==> config.mk <==
export PLATFORM = ihp-sg13g2
export DESIGN_NAME = fq_synth_flat
export DESIGN_NICKNAME = d
export VERILOG_FILES = /design/src/rtl/fq_pkg.sv /design/src/rtl/fq_synth_if.sv /design/src/rtl/fq_synth_accum.sv /design/src/rtl/fq_synth.sv /design/src/flat_wrapper.sv
export SDC_FILE = /design/constraint.sdc
export NUM_CORES = 1
export LEC_CHECK = 0
export ABC_AREA = 1
export BUFFER_PORTS_ARGS = -buffer_cell sg13g2_buf_2
export CAP_MARGIN = 5
export CORE_AREA = 20 20 139 142
export CTS_CLUSTER_DIAMETER = 80
export DETAILED_ROUTE_END_ITERATION = 10
export DIE_AREA = 0 0 159 162
export PLACE_DENSITY_LB_ADDON = 0.3
export REMOVE_ABC_BUFFERS = 1
export SYNTH_ARGS = -nofsm -noshare
export SYNTH_HDL_FRONTEND = slang
export SYNTH_SLANG_ARGS = --single-unit
==> constraint.sdc <==
create_clock -name ref_clk -period 7.9 [get_ports ref_clk]
set_input_delay 1.185 -clock ref_clk [delete_from_list [all_inputs] [get_ports ref_clk]]
set_output_delay 1.185 -clock ref_clk [all_outputs]
set_load 0.03 [all_outputs]
==> src/rtl/fq_pkg.sv <==
// Shared constants and types for the frequency synthesiser and its measurer counterpart.
package fq_pkg;

  localparam int FQ_REF_FREQ = 1000000;
  localparam int FQ_WIDTH    = 32;

  typedef logic [FQ_WIDTH-1:0] freq_t;

  typedef enum logic [1:0] {
    IDLE     = 2'd0,
    RUN      = 2'd1,
    STOPPING = 2'd2
  } fq_state_e;

endpackage

==> src/rtl/fq_synth_if.sv <==
// One-deep valid/ready configuration channel carrying a requested frequency in Hz.
interface fq_synth_if
  import fq_pkg::*;
#(
  parameter int WIDTH = FQ_WIDTH
);

  logic [WIDTH-1:0] cfg_freq;
  logic             cfg_valid;
  logic             cfg_ready;

  modport master (output cfg_freq, output cfg_valid, input  cfg_ready);
  modport slave  (input  cfg_freq, input  cfg_valid, output cfg_ready);

endinterface

==> src/rtl/fq_synth_accum.sv <==
// Bresenham accumulator: adds 2*f_cur per step and toggles the wave each time REF_FREQ is crossed.
module fq_accum
  import fq_pkg::*;
#(
  parameter int REF_FREQ = FQ_REF_FREQ,
  parameter int WIDTH    = FQ_WIDTH
) (
  input  logic             ref_clk,
  input  logic             nReset,
  input  logic [WIDTH-1:0] f_cur,
  input  logic             step,
  input  logic             clear,
  output logic             wave,
  output logic             fall
);

  localparam logic [WIDTH+1:0] REF_W = (WIDTH+2)'(REF_FREQ);

  logic [WIDTH+1:0] acc;
  logic [WIDTH+1:0] sum;
  logic             toggle;

  // f_cur never exceeds REF_FREQ/2, so one subtraction always brings sum back in range
  always_comb begin
    sum    = acc + {1'b0, f_cur, 1'b0};
    toggle = step && (sum >= REF_W);
    fall   = toggle && wave;
  end

  always_ff @(posedge ref_clk or negedge nReset) begin
    if (!nReset) begin
      acc  <= '0;
      wave <= 1'b0;
    end else if (clear) begin
      acc  <= '0;
      wave <= 1'b0;
    end else if (step) begin
      acc <= toggle ? (sum - REF_W) : sum;
      if (toggle) wave <= ~wave;
    end
  end

endmodule

==> src/rtl/fq_synth.sv <==
// Programmable square-wave generator; new frequencies take effect only on a falling edge of out_freq.
//   state    | meaning
//   IDLE     | output held low, waiting for enable and a non-zero frequency
//   RUN      | accumulating; pending config loaded at each fall
//   STOPPING | enable dropped while high; finish the high phase then idle
module fq_synth
  import fq_pkg::*;
#(
  parameter int REF_FREQ = FQ_REF_FREQ,
  parameter int WIDTH    = FQ_WIDTH
) (
  input  logic       ref_clk,
  input  logic       nReset,
  input  logic       enable,
  fq_synth_if.slave  cfg,
  output logic       out_freq,
  output logic       active,
  output logic       period_done,
  output logic       clamped
);

  localparam logic [1:0] ST_IDLE     = IDLE;
  localparam logic [1:0] ST_RUN      = RUN;
  localparam logic [1:0] ST_STOPPING = STOPPING;

  localparam logic [WIDTH-1:0] F_MAX = WIDTH'(REF_FREQ / 2);

  logic [1:0]       state;
  logic [WIDTH-1:0] pend;
  logic [WIDTH-1:0] f_cur;
  logic             pend_valid;
  logic             accept;
  logic             step;
  logic             clear;
  logic             fall;

  assign cfg.cfg_ready = ~pend_valid;
  assign accept        = cfg.cfg_valid && ~pend_valid;
  assign active        = (state != ST_IDLE);

  always_comb begin
    step  = 1'b0;
    clear = 1'b0;
    case (state)
      ST_IDLE:     clear = 1'b1;
      // enable low with the output already low stops without another step
      ST_RUN: begin
        step  = enable || out_freq;
        clear = fall && pend_valid;
      end
      ST_STOPPING: step = 1'b1;
      default:     clear = 1'b1;
    endcase
  end

  fq_accum #(
    .REF_FREQ (REF_FREQ),
    .WIDTH    (WIDTH)
  ) u_accum (
    .ref_clk (ref_clk),
    .nReset  (nReset),
    .f_cur   (f_cur),
    .step    (step),
    .clear   (clear),
    .wave    (out_freq),
    .fall    (fall)
  );

  // accept needs an empty slot and a drain needs a full one, so they never collide
  always_ff @(posedge ref_clk or negedge nReset) begin
    if (!nReset) begin
      state       <= ST_IDLE;
      pend        <= '0;
      pend_valid  <= 1'b0;
      f_cur       <= '0;
      clamped     <= 1'b0;
      period_done <= 1'b0;
    end else begin
      period_done <= fall;
      if (accept) begin
        pend       <= (cfg.cfg_freq > F_MAX) ? F_MAX : cfg.cfg_freq;
        pend_valid <= 1'b1;
        clamped    <= (cfg.cfg_freq > F_MAX);
      end
      case (state)
        ST_IDLE: begin
          if (enable && pend_valid) begin
            f_cur      <= pend;
            pend_valid <= 1'b0;
            state      <= (pend != '0) ? ST_RUN : ST_IDLE;
          end else if (enable && (f_cur != '0)) begin
            state <= ST_RUN;
          end
        end
        ST_RUN: begin
          if (fall) begin
            if (pend_valid) begin
              f_cur      <= pend;
              pend_valid <= 1'b0;
              state      <= (pend != '0) ? ST_RUN : ST_IDLE;
            end else if (!enable) begin
              state <= ST_IDLE;
            end
          end else if (!enable) begin
            state <= out_freq ? ST_STOPPING : ST_IDLE;
          end
        end
        ST_STOPPING: begin
          if (fall)        state <= ST_IDLE;
          else if (enable) state <= ST_RUN;
        end
        default: state <= ST_IDLE;
      endcase
    end
  end

endmodule

==> src/flat_wrapper.sv <==
// flat-port wrapper written by rule: the top's interface ports become plain ports
module fq_synth_flat import fq_pkg::*;
#(
  parameter int REF_FREQ = FQ_REF_FREQ,
  parameter int WIDTH    = FQ_WIDTH
)
  (ref_clk, nReset, enable, out_freq, active, period_done, clamped, cfg_cfg_freq, cfg_cfg_valid, cfg_cfg_ready);
  fq_synth_if #(.WIDTH(WIDTH)) cfg_i ();
  input  logic ref_clk;
  input  logic nReset;
  input  logic enable;
  output logic out_freq;
  output logic active;
  output logic period_done;
  output logic clamped;
  input wire logic [$bits(cfg_i.cfg_freq)-1:0] cfg_cfg_freq;
  input wire logic [$bits(cfg_i.cfg_valid)-1:0] cfg_cfg_valid;
  output wire logic [$bits(cfg_i.cfg_ready)-1:0] cfg_cfg_ready;
  assign cfg_i.cfg_freq = cfg_cfg_freq;
  assign cfg_i.cfg_valid = cfg_cfg_valid;
  assign cfg_cfg_ready = cfg_i.cfg_ready;
  fq_synth #(.REF_FREQ(REF_FREQ), .WIDTH(WIDTH)) u_core (.ref_clk(ref_clk), .nReset(nReset), .enable(enable), .cfg(cfg_i), .out_freq(out_freq), .active(active), .period_done(period_done), .clamped(clamped));
endmodule
## Word level (Yosys, flattened, before mapping)

Cells that the tools add are included.
W data, S select, Z words.

| storage, ports and cells | value |
|---|---|
| bits in registers | 104 |
| bits of input ports | 36 |
| output and inout port bits | 5 |
| word-level logic and storage cells | 69 |

| cells by class | value |
|---|---|
| add/subtract/negate cells | 2 |
| order comparisons | 2 |
| equal/unequal tests | 9 |
| muxes and demuxes | 29 |
| bitwise operators | 2 |
| reduce and logical (&&, ||, !) cells | 17 |

Operator list:

| kind | count |
|---|---|
| $mux W32 | 4 |
| $mux W34 | 3 |
| $pmux W32 S2 | 1 |
| $reduce_bool A32 Y1 | 2 |
| $add A34 B33 Y34 | 1 |
| $ge A34 B20 Y1 const B | 1 |
| $sub A34 B20 Y34 const B | 1 |
| $gt A32 B19 Y1 const B | 1 |
| $mux W2 | 9 |
| $ne A3 B2 Y1 const B | 3 |
| $mux W1 | 8 |
| $reduce_and A4 Y1 | 2 |
| $reduce_bool A2 Y1 | 4 |
| $logic_and A1 B1 Y1 | 6 |
| $ne A2 B1 Y1 const B | 3 |
| $pmux W1 S2 | 3 |
| $pmux W2 S3 | 1 |
| $ne A3 B1 Y1 const B | 1 |
| $eq A2 B1 Y1 const B | 1 |
| $eq A2 B2 Y1 const B | 1 |
| $logic_not A2 Y1 | 1 |
| $not A1 Y1 | 2 |
| $reduce_and A2 Y1 | 1 |
| $logic_or A1 B1 Y1 | 1 |

## Depth between registers and ports, before layout

Gate-level depths: netlist (run 1).

| logic depth | value |
|---|---|
| word-level depth | 8 |
| gate-level depth with buffers | 33 |
| gate-level depth less buffers | 33 |

## Hierarchy

Synthesis (run 1) repeated with hierarchy kept, for this count alone.

| unflattened totals | value |
|---|---|
| cells, all modules | 739 |
| area, all modules | 9614.3 um2 |

Modules (own cells, without submodules):

| module | instances | cells each | area each (um2) | sequential area each (um2) |
|---|---|---|---|---|
| fq_accum | 1 | 501 | 5809.7 | 1665.6 |
| fq_synth | 1 | 238 | 3804.6 | 2106.5 |

## Least setup slack after synthesis (run 1)

No wires, ideal clock.

| timing | value |
|---|---|
| path type | register -> register |
| from | reg u_core.f_cur[0] |
| to | reg u_core.u_accum.acc[3] |
| library setup time | 123 ps |
| data arrival time | 2475 ps |
| required time | 7777 ps |
| path slack | 5301 ps |
| stages on the path, launching flop included | 30 |
| path buffers | 1 |
| clock period less this slack | 2599 ps |
| cells stage by stage | dfrbpq_1 -> nand2_2 -> o21ai_1 -> nand2_2 -> nand3_1 -> nand3_1 -> nand2_1 -> nand3_1 -> nand2_2 -> nand3_1 -> nand2_1 -> nand2_2 -> nand2_2 -> nand2_2 -> nand2_2 -> nand3_1 -> nand2_1 -> nand2_2 -> nand2_2 -> nand4_1 -> xnor2_1 -> nor2_1 -> nand2_1 -> nor2_2 -> nand2_2 -> nand4_1 -> nand3_1 -> nand2_2 -> buf_8 -> o21ai_1 |

| on the way | value |
|---|---|
| longest elaborated chain between the ends | 7 |
| elaborated cells between the ends (all ways) | 11 |
| those cells by class | add/sub: 2; order compare: 1; mux: 4; reduce/logical: 4 |

Ends and longest elaborated chain:

| what | line | text |
|---|---|---|
| start, declared | fq_synth.sv:30 | `logic [WIDTH-1:0] f_cur;` |
| start signal, assigned | fq_synth.sv:88 | `f_cur <= pend;` |
| start signal, assigned | fq_synth.sv:98 | `f_cur <= pend;` |
| $add A34 B33 Y34 * | fq_synth_accum.sv:25 | `sum = acc + {1'b0, f_cur, 1'b0};` |
| $ge A34 B20 Y1 | fq_synth_accum.sv:26 | `toggle = step && (sum >= REF_W);` |
| $logic_and A1 B1 Y1 | fq_synth_accum.sv:26 |  |
| $logic_and A1 B1 Y1 | fq_synth_accum.sv:27 | `fall = toggle && wave;` |
| $logic_and A1 B1 Y1 | fq_synth.sv:49 | `clear = fall && pend_valid;` |
| $pmux W1 S2 | fq_synth.sv:44 | `case (state)` |
| $mux W34 or $reduce_bool A2 Y1 (tied branches) | - |  |
| end signal, assigned | fq_synth_accum.sv:38 | `acc <= toggle ? (sum - REF_W) : sum;` |
| end, declared | fq_synth_accum.sv:19 | `logic [WIDTH+1:0] acc;` |

Every way passes the cells marked *; elsewhere a longest branch is shown, timed or not. The select of a mux whose other input is x is not followed.
A chain may end at the register's enable or synchronous reset.

## Final worst setup path (run 1)

| timing | value |
|---|---|
| from | reg u_core.f_cur[0] |
| to | reg u_core.f_cur[4] |

| on the way | value |
|---|---|
| longest elaborated chain between the ends | 6 |

Ends and longest elaborated chain:

| what | line |
|---|---|
| $add A34 B33 Y34 | fq_synth_accum.sv:25 |
| $ge A34 B20 Y1 | fq_synth_accum.sv:26 |
| $logic_and A1 B1 Y1 | fq_synth_accum.sv:26 |
| $logic_and A1 B1 Y1 | fq_synth_accum.sv:27 |
| $ne A2 B1 Y1 (no source line) | - |
| $reduce_and A4 Y1 (no source line) | - |

Every way passes these cells.

==> results of run 1 <==
-- worst min-delay path, cell delays in order (launching register included) --
cell	delay [ns]
sg13g2_dfrbpq_1	0.18
sg13g2_nand2_1	0.04
sg13g2_o21ai_1	0.04
-- final cells by class --
cell class                 count  area [sq um]  area share
clock buffer                  17           392      0.0413
timing repair buffer          73           602      0.0635
sequential                    77          3770       0.398
clock inverter                 3          16.3     0.00172
multi-input combinational    474          4230       0.447
inverter                      84           463      0.0488
-- routing by layer --
| metal | routed length, microns | vias to the layer above |
|---|---|---|
| Metal4 | 761 | 2 |
| Metal5 | 8 | - |
| Metal1 | - | 2285 |
| Metal2 | 7740 | 1876 |
| Metal3 | 6360 | 132 |
-- power by group through the flow --
stage	Combinational, mW	Sequential, mW	Clock, mW
final	0.576	0.669	0.257
after global routing	0.642	0.676	0.278
after CTS	0.571	0.669	0.263
after detailed placement	0.565	0.675	0
after global placement	0.552	0.672	0
after floorplan	0.424	0.663	0
-- final timing paths --
kind,from,to,cells past startpoint
worst min register to register,u_core.u_accum.acc[28],u_core.u_accum.acc[28],2
worst min-delay path,u_core.u_accum.acc[28],u_core.u_accum.acc[28],2
worst max register to register,u_core.f_cur[0],u_core.f_cur[4],33
min in group asynchronous,nReset,u_core.u_accum.acc[32],1
max in group asynchronous,nReset,u_core.u_accum.acc[1],5
worst max-delay path,u_core.f_cur[0],u_core.f_cur[4],33
-- state kept, by name (all words and copies together), names as in the netlist --
name and flops:
u_core.clamped 1, u_core.f_cur 19, u_core.pend 19, u_core.pend_valid 1, u_core.period_done 1, u_core.state 2
u_core.u_accum.acc 33, u_core.u_accum.wave 1
-- placed cells by master (no fill, tap or decap), types with 10 or more instances in the layout --
master           Yosys  routed
sg13g2_nand2_1     179     179
sg13g2_inv_1        83      86
sg13g2_dfrbpq_1     77      77
sg13g2_o21ai_1      73      73
sg13g2_nor2_1       41      41
sg13g2_buf_2         1      40
sg13g2_buf_1         3      33
sg13g2_nand3_1      25      25
sg13g2_xnor2_1      24      24
sg13g2_a21oi_1      22      22
sg13g2_xor2_1       17      17
sg13g2_buf_8         7      16
sg13g2_nand2_2      13      13
sg13g2_nor2b_1      12      12
sg13g2_nand4_1      10      10
sg13g2_nor4_1       10      10
-- logic make-up after synthesis --
family                 Yosys count  share of synthesized area
buffers and inverters           98                     0.0806
XOR/XNOR                        41                     0.0683
AND/OR/NAND/NOR                328                      0.306
AO/OA/AOI/OAI                  105                      0.112
flip-flops                      77                      0.433
==> results.sh, run 1 <==
export IMPL_cts_repair_resized=0
export IMPL_horizontal_die_dimension_microns=159
export IMPL_skew_ns=0.00412
export IMPL_endpoint_kind="flop"
export IMPL_r2r_setup_slack_ns=4.33
export IMPL_post_cts_repair_setup_buffers=0
export IMPL_synth_cell_types=29
export IMPL_global_route_peak_usage_layer="Metal2"
export IMPL_first_iter_violations=243
export IMPL_fin_cells=728
export IMPL_starting_density=0.627
export IMPL_critPathBufInv=4
export IMPL_power_leakage_nw=324
export IMPL_cellInternalPower_mw=0.998
export IMPL_synth_top_cells_by_count="179 x sg13g2_nand2_1, 83 x sg13g2_inv_1, 77 x sg13g2_dfrbpq_1, 73 x sg13g2_o21ai_1, 41 x sg13g2_nor2_1"
export IMPL_maxCapViolations=0
export IMPL_post_cts_hold_buffer_count=0
export IMPL_globalRoutemetal4Util=0.00232
export IMPL_totalWireLength_microns=14900
export IMPL_flow_area_growth_from_synthesis_pct=8.85
export IMPL_route_detailed_drc=0
export IMPL_ir_drop_uv=6790
export IMPL_num_tap_cells=0
export IMPL_port_buffer_count=40
export IMPL_power_total_mw=1.50
export IMPL_ant_nets=0
export IMPL_place_ws_ns=4.44
export IMPL_cp_arrival_ns=3.77
export IMPL_slew_at_the_pin_closest_to_its_max_slew_limit_ns=0.356
export IMPL_cts_sinks=77
export IMPL_drt_pass1_iterations=5
export IMPL_worst_endpoint_required_ns=8.10
export IMPL_fin_util=0.682
export IMPL_timing_final_hold_violations=0
export IMPL_critical_path_class="reg -> reg"
export IMPL_core_rowCount=31
export IMPL_critical_path_top_cell_by_count="sg13g2_nand2_2"
export IMPL_grt_util_metal3=0.127
export IMPL_failing_checks="max-fanout violations"
export IMPL_power_switching_share=0.335
export IMPL_timing_max_slew_rel_slack=0.858
export IMPL_period_share=0.452
export IMPL_drv_fanout=1
export IMPL_post_route_min_period_ns=3.57
export IMPL_clk_pin_slew_ns=0.03
export IMPL_synth_seq_area_share=0.433
export IMPL_post_synth_top_area_fraction=0.433
export IMPL_globalRoutemetal2Util=0.209
export IMPL_path_max_fanout=8
export IMPL_yosys_register_bits=77
export IMPL_synthDominantAreaCellType="sg13g2_dfrbpq_1"
export IMPL_synth_top_cells_by_area="sg13g2_dfrbpq_1 43%, sg13g2_nand2_1 15%, sg13g2_o21ai_1 7.6%"
export IMPL_ctsLongestPathBuffers=2
export IMPL_whs_ns=0.297
export IMPL_fin_setup_tns_ns=0
export IMPL_syn_inst=649
export IMPL_number_of_antenna_violations_at_the_first_check_in_global_routing=0
export IMPL_grt_remaining_overflow=0
export IMPL_detailroute_via_count=4295
export IMPL_grt_total_usage=0.0819
export IMPL_clkLatencyLatePin_ns=0.33
export IMPL_start_kind="flop"
export IMPL_detail_route_wl_per_cell_microns=20.4
export IMPL_cts_buffers=17
export IMPL_nNetsFinal=763
export IMPL_max_stage_delay_on_crit_path_ns=0.23
export IMPL_switchingPower_mw=0.504
export IMPL_global_placer_s_final_weighted_congestion=0.558
export IMPL_timing_fmax_ghz=0.280
export IMPL_worstHoldPathType="reg -> reg"
export IMPL_clock_root_buffer="sg13g2_buf_4"
export IMPL_drive_above_1_share=0.106
export IMPL_syn_area_per_cell_sq_um=13.4
export IMPL_synth_warning_count=1
export IMPL_power_combinational_fraction=0.383
export IMPL_pwr_share_seq=0.446
export IMPL_status="complete, but fails checks"
export IMPL_dieHeight_microns=162
export IMPL_vias_per_cell=5.90
export IMPL_final_design_area_no_fill_sq_um=9480
export IMPL_core_area_sq_um=13900
export IMPL_postLayoutSetupSlackWorst_ns=4.33
export IMPL_yosys_most_used_dff="sg13g2_dfrbpq_1"
export IMPL_rsz0062_at_grt="no"
export IMPL_tritoncts="built"
export IMPL_slew_violations=0
export IMPL_grt_first_pass_wirelength_microns=24900
export IMPL_boundaryPins=41
export IMPL_detailed_place_hpwl_microns=11700
export IMPL_clockPowerShare=0.171
export IMPL_worst_path_max_delay_cell="sg13g2_dfrbpq_1"
export IMPL_setup_violations=0
export IMPL_die_area_sq_um=25800
export IMPL_place_inst=708
export IMPL_htree_levels=4
export IMPL_placement_cell_area_sq_um=9070
export IMPL_grt_pass1_vias=4271
export IMPL_power_per_cell_area_nw_per_um2=158
export IMPL_antennaDiodeCount=0
export IMPL_yosys_cell_count_top_type="sg13g2_nand2_1"
export IMPL_largest_net_degree_at_the_start_of_global_routing=17
export IMPL_area_of_the_mapped_netlist_sq_um=8710
export IMPL_fillerInstances=705
export IMPL_path_delay_family="simple AND/OR/NAND/NOR gates"
Power figures use the tool's default switching activity.
==> inputs of run 2 (changes only) <==
CORE_AREA = 20 20 143 146   (was 20 20 139 142)
DIE_AREA = 0 0 163 166   (was 0 0 159 162)
clock period = 3.65 ns   (was 7.9 ns; I/O delays follow)
==> run 2 against run 1 <==
Compared with the run above:
- the run still ends with max-fanout violations unresolved
- sequential power is 120% higher
- clock power is 110% higher
- critical path depth is 2 lower
- sequential share of layout area is 0.20 points lower
- non-clock buffer count is 4 higher
- final area is 0.52% higher
- clock skew is 0.0083 ns higher
- via count stayed put
- count of clock-buffer cells in the layout stayed put
- die area is 5.0% higher
- highest routed layer is now Metal4
==> results.sh, run 2 (synthesis results as in run 1) <==
export IMPL_status="complete, but fails checks"
export IMPL_failing_checks="max-fanout violations"
export IMPL_vias_per_cell=5.87
export IMPL_boundaryPins=41
export IMPL_switchingPower_mw=1.08
export IMPL_largest_registers="u_core.u_accum.acc (33), u_core.f_cur (19), u_core.pend (19)"
export IMPL_clkLatencyLatePin_ns=0.34
export IMPL_ir_drop_uv=6560
export IMPL_placement_cell_area_sq_um=9080
export IMPL_htree_levels=4
export IMPL_skew_ns=0.0124
export IMPL_flow_area_growth_from_synthesis_pct=9.42
export IMPL_slew_at_the_pin_closest_to_its_max_slew_limit_ns=0.365
export IMPL_power_per_cell_area_nw_per_um2=341
export IMPL_horizontal_die_dimension_microns=163
export IMPL_drive_above_1_share=0.117
export IMPL_worst_path_max_delay_cell="sg13g2_dfrbpq_1"
export IMPL_critical_path_top_cell_by_count="sg13g2_nand2_2"
export IMPL_layout_commonest_cell="sg13g2_nand2_1"
export IMPL_largest_net_degree_at_the_start_of_global_routing=17
export IMPL_critical_path_class="reg -> reg"
export IMPL_drv_fanout=1
export IMPL_num_tap_cells=0
export IMPL_place_inst=709
export IMPL_grt_pass1_vias=4202
export IMPL_setup_violations=0
export IMPL_worst_endpoint_required_ns=3.86
export IMPL_depth_of_the_worst_hold_timing_path=2
export IMPL_ant_nets=0
export IMPL_reg2reg_end="u_core.u_accum.acc[3]"
export IMPL_first_iter_violations=176
export IMPL_clockPowerShare=0.169
export IMPL_antennaDiodeCount=0
export IMPL_cp_num_cells=31
export IMPL_clock_root_buffer="sg13g2_buf_4"
export IMPL_wl_metal2_microns=7490
export IMPL_final_design_area_no_fill_sq_um=9530
export IMPL_hold_path_end="u_core.u_accum.acc[27]"
export IMPL_global_placer_s_final_weighted_congestion=0.571
export IMPL_post_cts_hold_buffer_count=0
export IMPL_cp_arrival_ns=3.44
export IMPL_fin_setup_tns_ns=0
export IMPL_clk_pin_slew_ns=0.03
export IMPL_maxCapViolations=0
export IMPL_core_rowCount=32
export IMPL_cts_sinks=77
export IMPL_rsz0062_at_grt="no"
export IMPL_r2r_setup_slack_ns=0.42
export IMPL_period_share=0.886
export IMPL_start_kind="flop"
export IMPL_launching_element_of_the_worst_setup_path="u_core.f_cur[0]"
export IMPL_grt_first_pass_wirelength_microns=24100
export IMPL_ctsLongestPathBuffers=2
export IMPL_power_leakage_nw=382
export IMPL_detailed_place_hpwl_microns=11600
export IMPL_number_of_antenna_violations_at_the_first_check_in_global_routing=0
export IMPL_hold_path_startpoint="u_core.u_accum.acc[27]"
export IMPL_detailroute_via_count=4295
export IMPL_nNetsFinal=767
export IMPL_route_metal3_wl_microns=6650
export IMPL_reg2regPathDepth=31
export IMPL_wl_metal4_microns=534
export IMPL_largest_register_ff_count=33
export IMPL_max_stage_delay_on_crit_path_ns=0.23
export IMPL_top_register="u_core.u_accum.acc"
export IMPL_core_area_sq_um=14800
export IMPL_totalWireLength_microns=14700
export IMPL_power_combinational_fraction=0.388
export IMPL_path_max_fanout=8
export IMPL_route_detailed_drc=0
export IMPL_fin_cells=732
export IMPL_timing_fmax_ghz=0.309
export IMPL_grt_remaining_overflow=0
export IMPL_most_used_cells_in_the_layout_excluding_fill_and_tap_cells="177 x sg13g2_nand2_1, 85 x sg13g2_inv_1, 77 x sg13g2_dfrbpq_1"
export IMPL_dieHeight_microns=166
export IMPL_post_route_min_period_ns=3.23
export IMPL_critPathBufInv=3
export IMPL_detail_route_wl_per_cell_microns=20.0
export IMPL_cellInternalPower_mw=2.17
export IMPL_port_buffer_count=40
export IMPL_timing_max_slew_rel_slack=0.854
export IMPL_worstHoldPathType="reg -> reg"
export IMPL_cts_buffers=17
export IMPL_endpoint_kind="flop"
export IMPL_power_switching_share=0.331
export IMPL_die_area_sq_um=27100
export IMPL_pwr_share_seq=0.443
export IMPL_slew_violations=0
export IMPL_launch_instance_of_the_worst_register_to_register_path="u_core.f_cur[0]"
export IMPL_grt_total_usage=0.0746
export IMPL_timing_final_hold_violations=0
export IMPL_drt_pass1_iterations=4
export IMPL_starting_density=0.588
export IMPL_path_delay_family="simple AND/OR/NAND/NOR gates"
export IMPL_tritoncts="built"
run 2: cell count changes in the layout (fill, tap and decap cells not counted):
cell	before	now
sg13g2_nand2_1	179	177
sg13g2_buf_2	40	46
sg13g2_inv_1	86	85
sg13g2_inv_2	0	1
sg13g2_buf_1	33	31
sg13g2_nand2_2	13	15
run 2: worst reg2reg max path, delay by kind of cell (launching register included):
| kind | cells | stage delay [ns] |
|---|---|---|
| buffers and inverters | 3 | 0.44 |
| XOR/XNOR | 1 | 0.13 |
| AND/OR/NAND/NOR | 25 | 2.10 |
| AO/OA/AOI/OAI | 2 | 0.22 |
| flip-flops | 1 | 0.23 |
run 2: timing repair:
action	4_1_cts	5_1_grt
resized for setup	0	8
endpoints found under the setup margin	0	31
setup buffers	0	3
run 2: cell type report:
type                            count  area (sq um)
Inverter                           84           464
Clock buffer                       17           392
Fill cell                         748          5280
Timing Repair Buffer               77           642
Multi-Input combinational cell    474          4240
Clock inverter                      3          16.3
Sequential cell                    77          3770
run 2: worst max-delay path by stage:
stage,to,slack (ns)
floorplan,u_core.u_accum.acc[24],0.90
global placement,u_core.u_accum.acc[10],0.44
detailed placement,u_core.u_accum.acc[7],0.29
CTS,u_core.u_accum.acc[6],0.26
global route,u_core.u_accum.acc[6],0.008
finish,u_core.u_accum.acc[3],0.42
run 2: per-stage QoR:
step                      hold WS, ns  utilization  power [mW]  setup slack (ns)
after floorplan                 0.268            -        2.35             0.899
after global placement          0.279        0.613        2.65             0.438
after detailed placement        0.288        0.613        2.68             0.289
after CTS                       0.298        0.641        3.25             0.265
after global routing            0.317        0.644        3.46           0.00821
final                           0.297        0.644        3.25             0.416
run 2: power by group through the flow:
stage               sequential, mW  combinational [mW]  clock, mW
floorplan                     1.44               0.917          0
global placement              1.45                1.20          0
detailed placement            1.45                1.23          0
CTS                           1.44                1.25      0.562
global route                  1.45                1.42      0.590
finish                        1.44                1.26      0.550
run 2: layer usage:
| layer | vias up | GRT usage | part of all wire |
|---|---|---|---|
| Metal1 | 2292 | - | - |
| Metal2 | 1882 | 0.180 | 0.51 |
| Metal3 | 121 | 0.123 | 0.45 |
| Metal4 | 0 | 0.000823 | 0.036 |
| Metal5 | - | 0 | 0 |
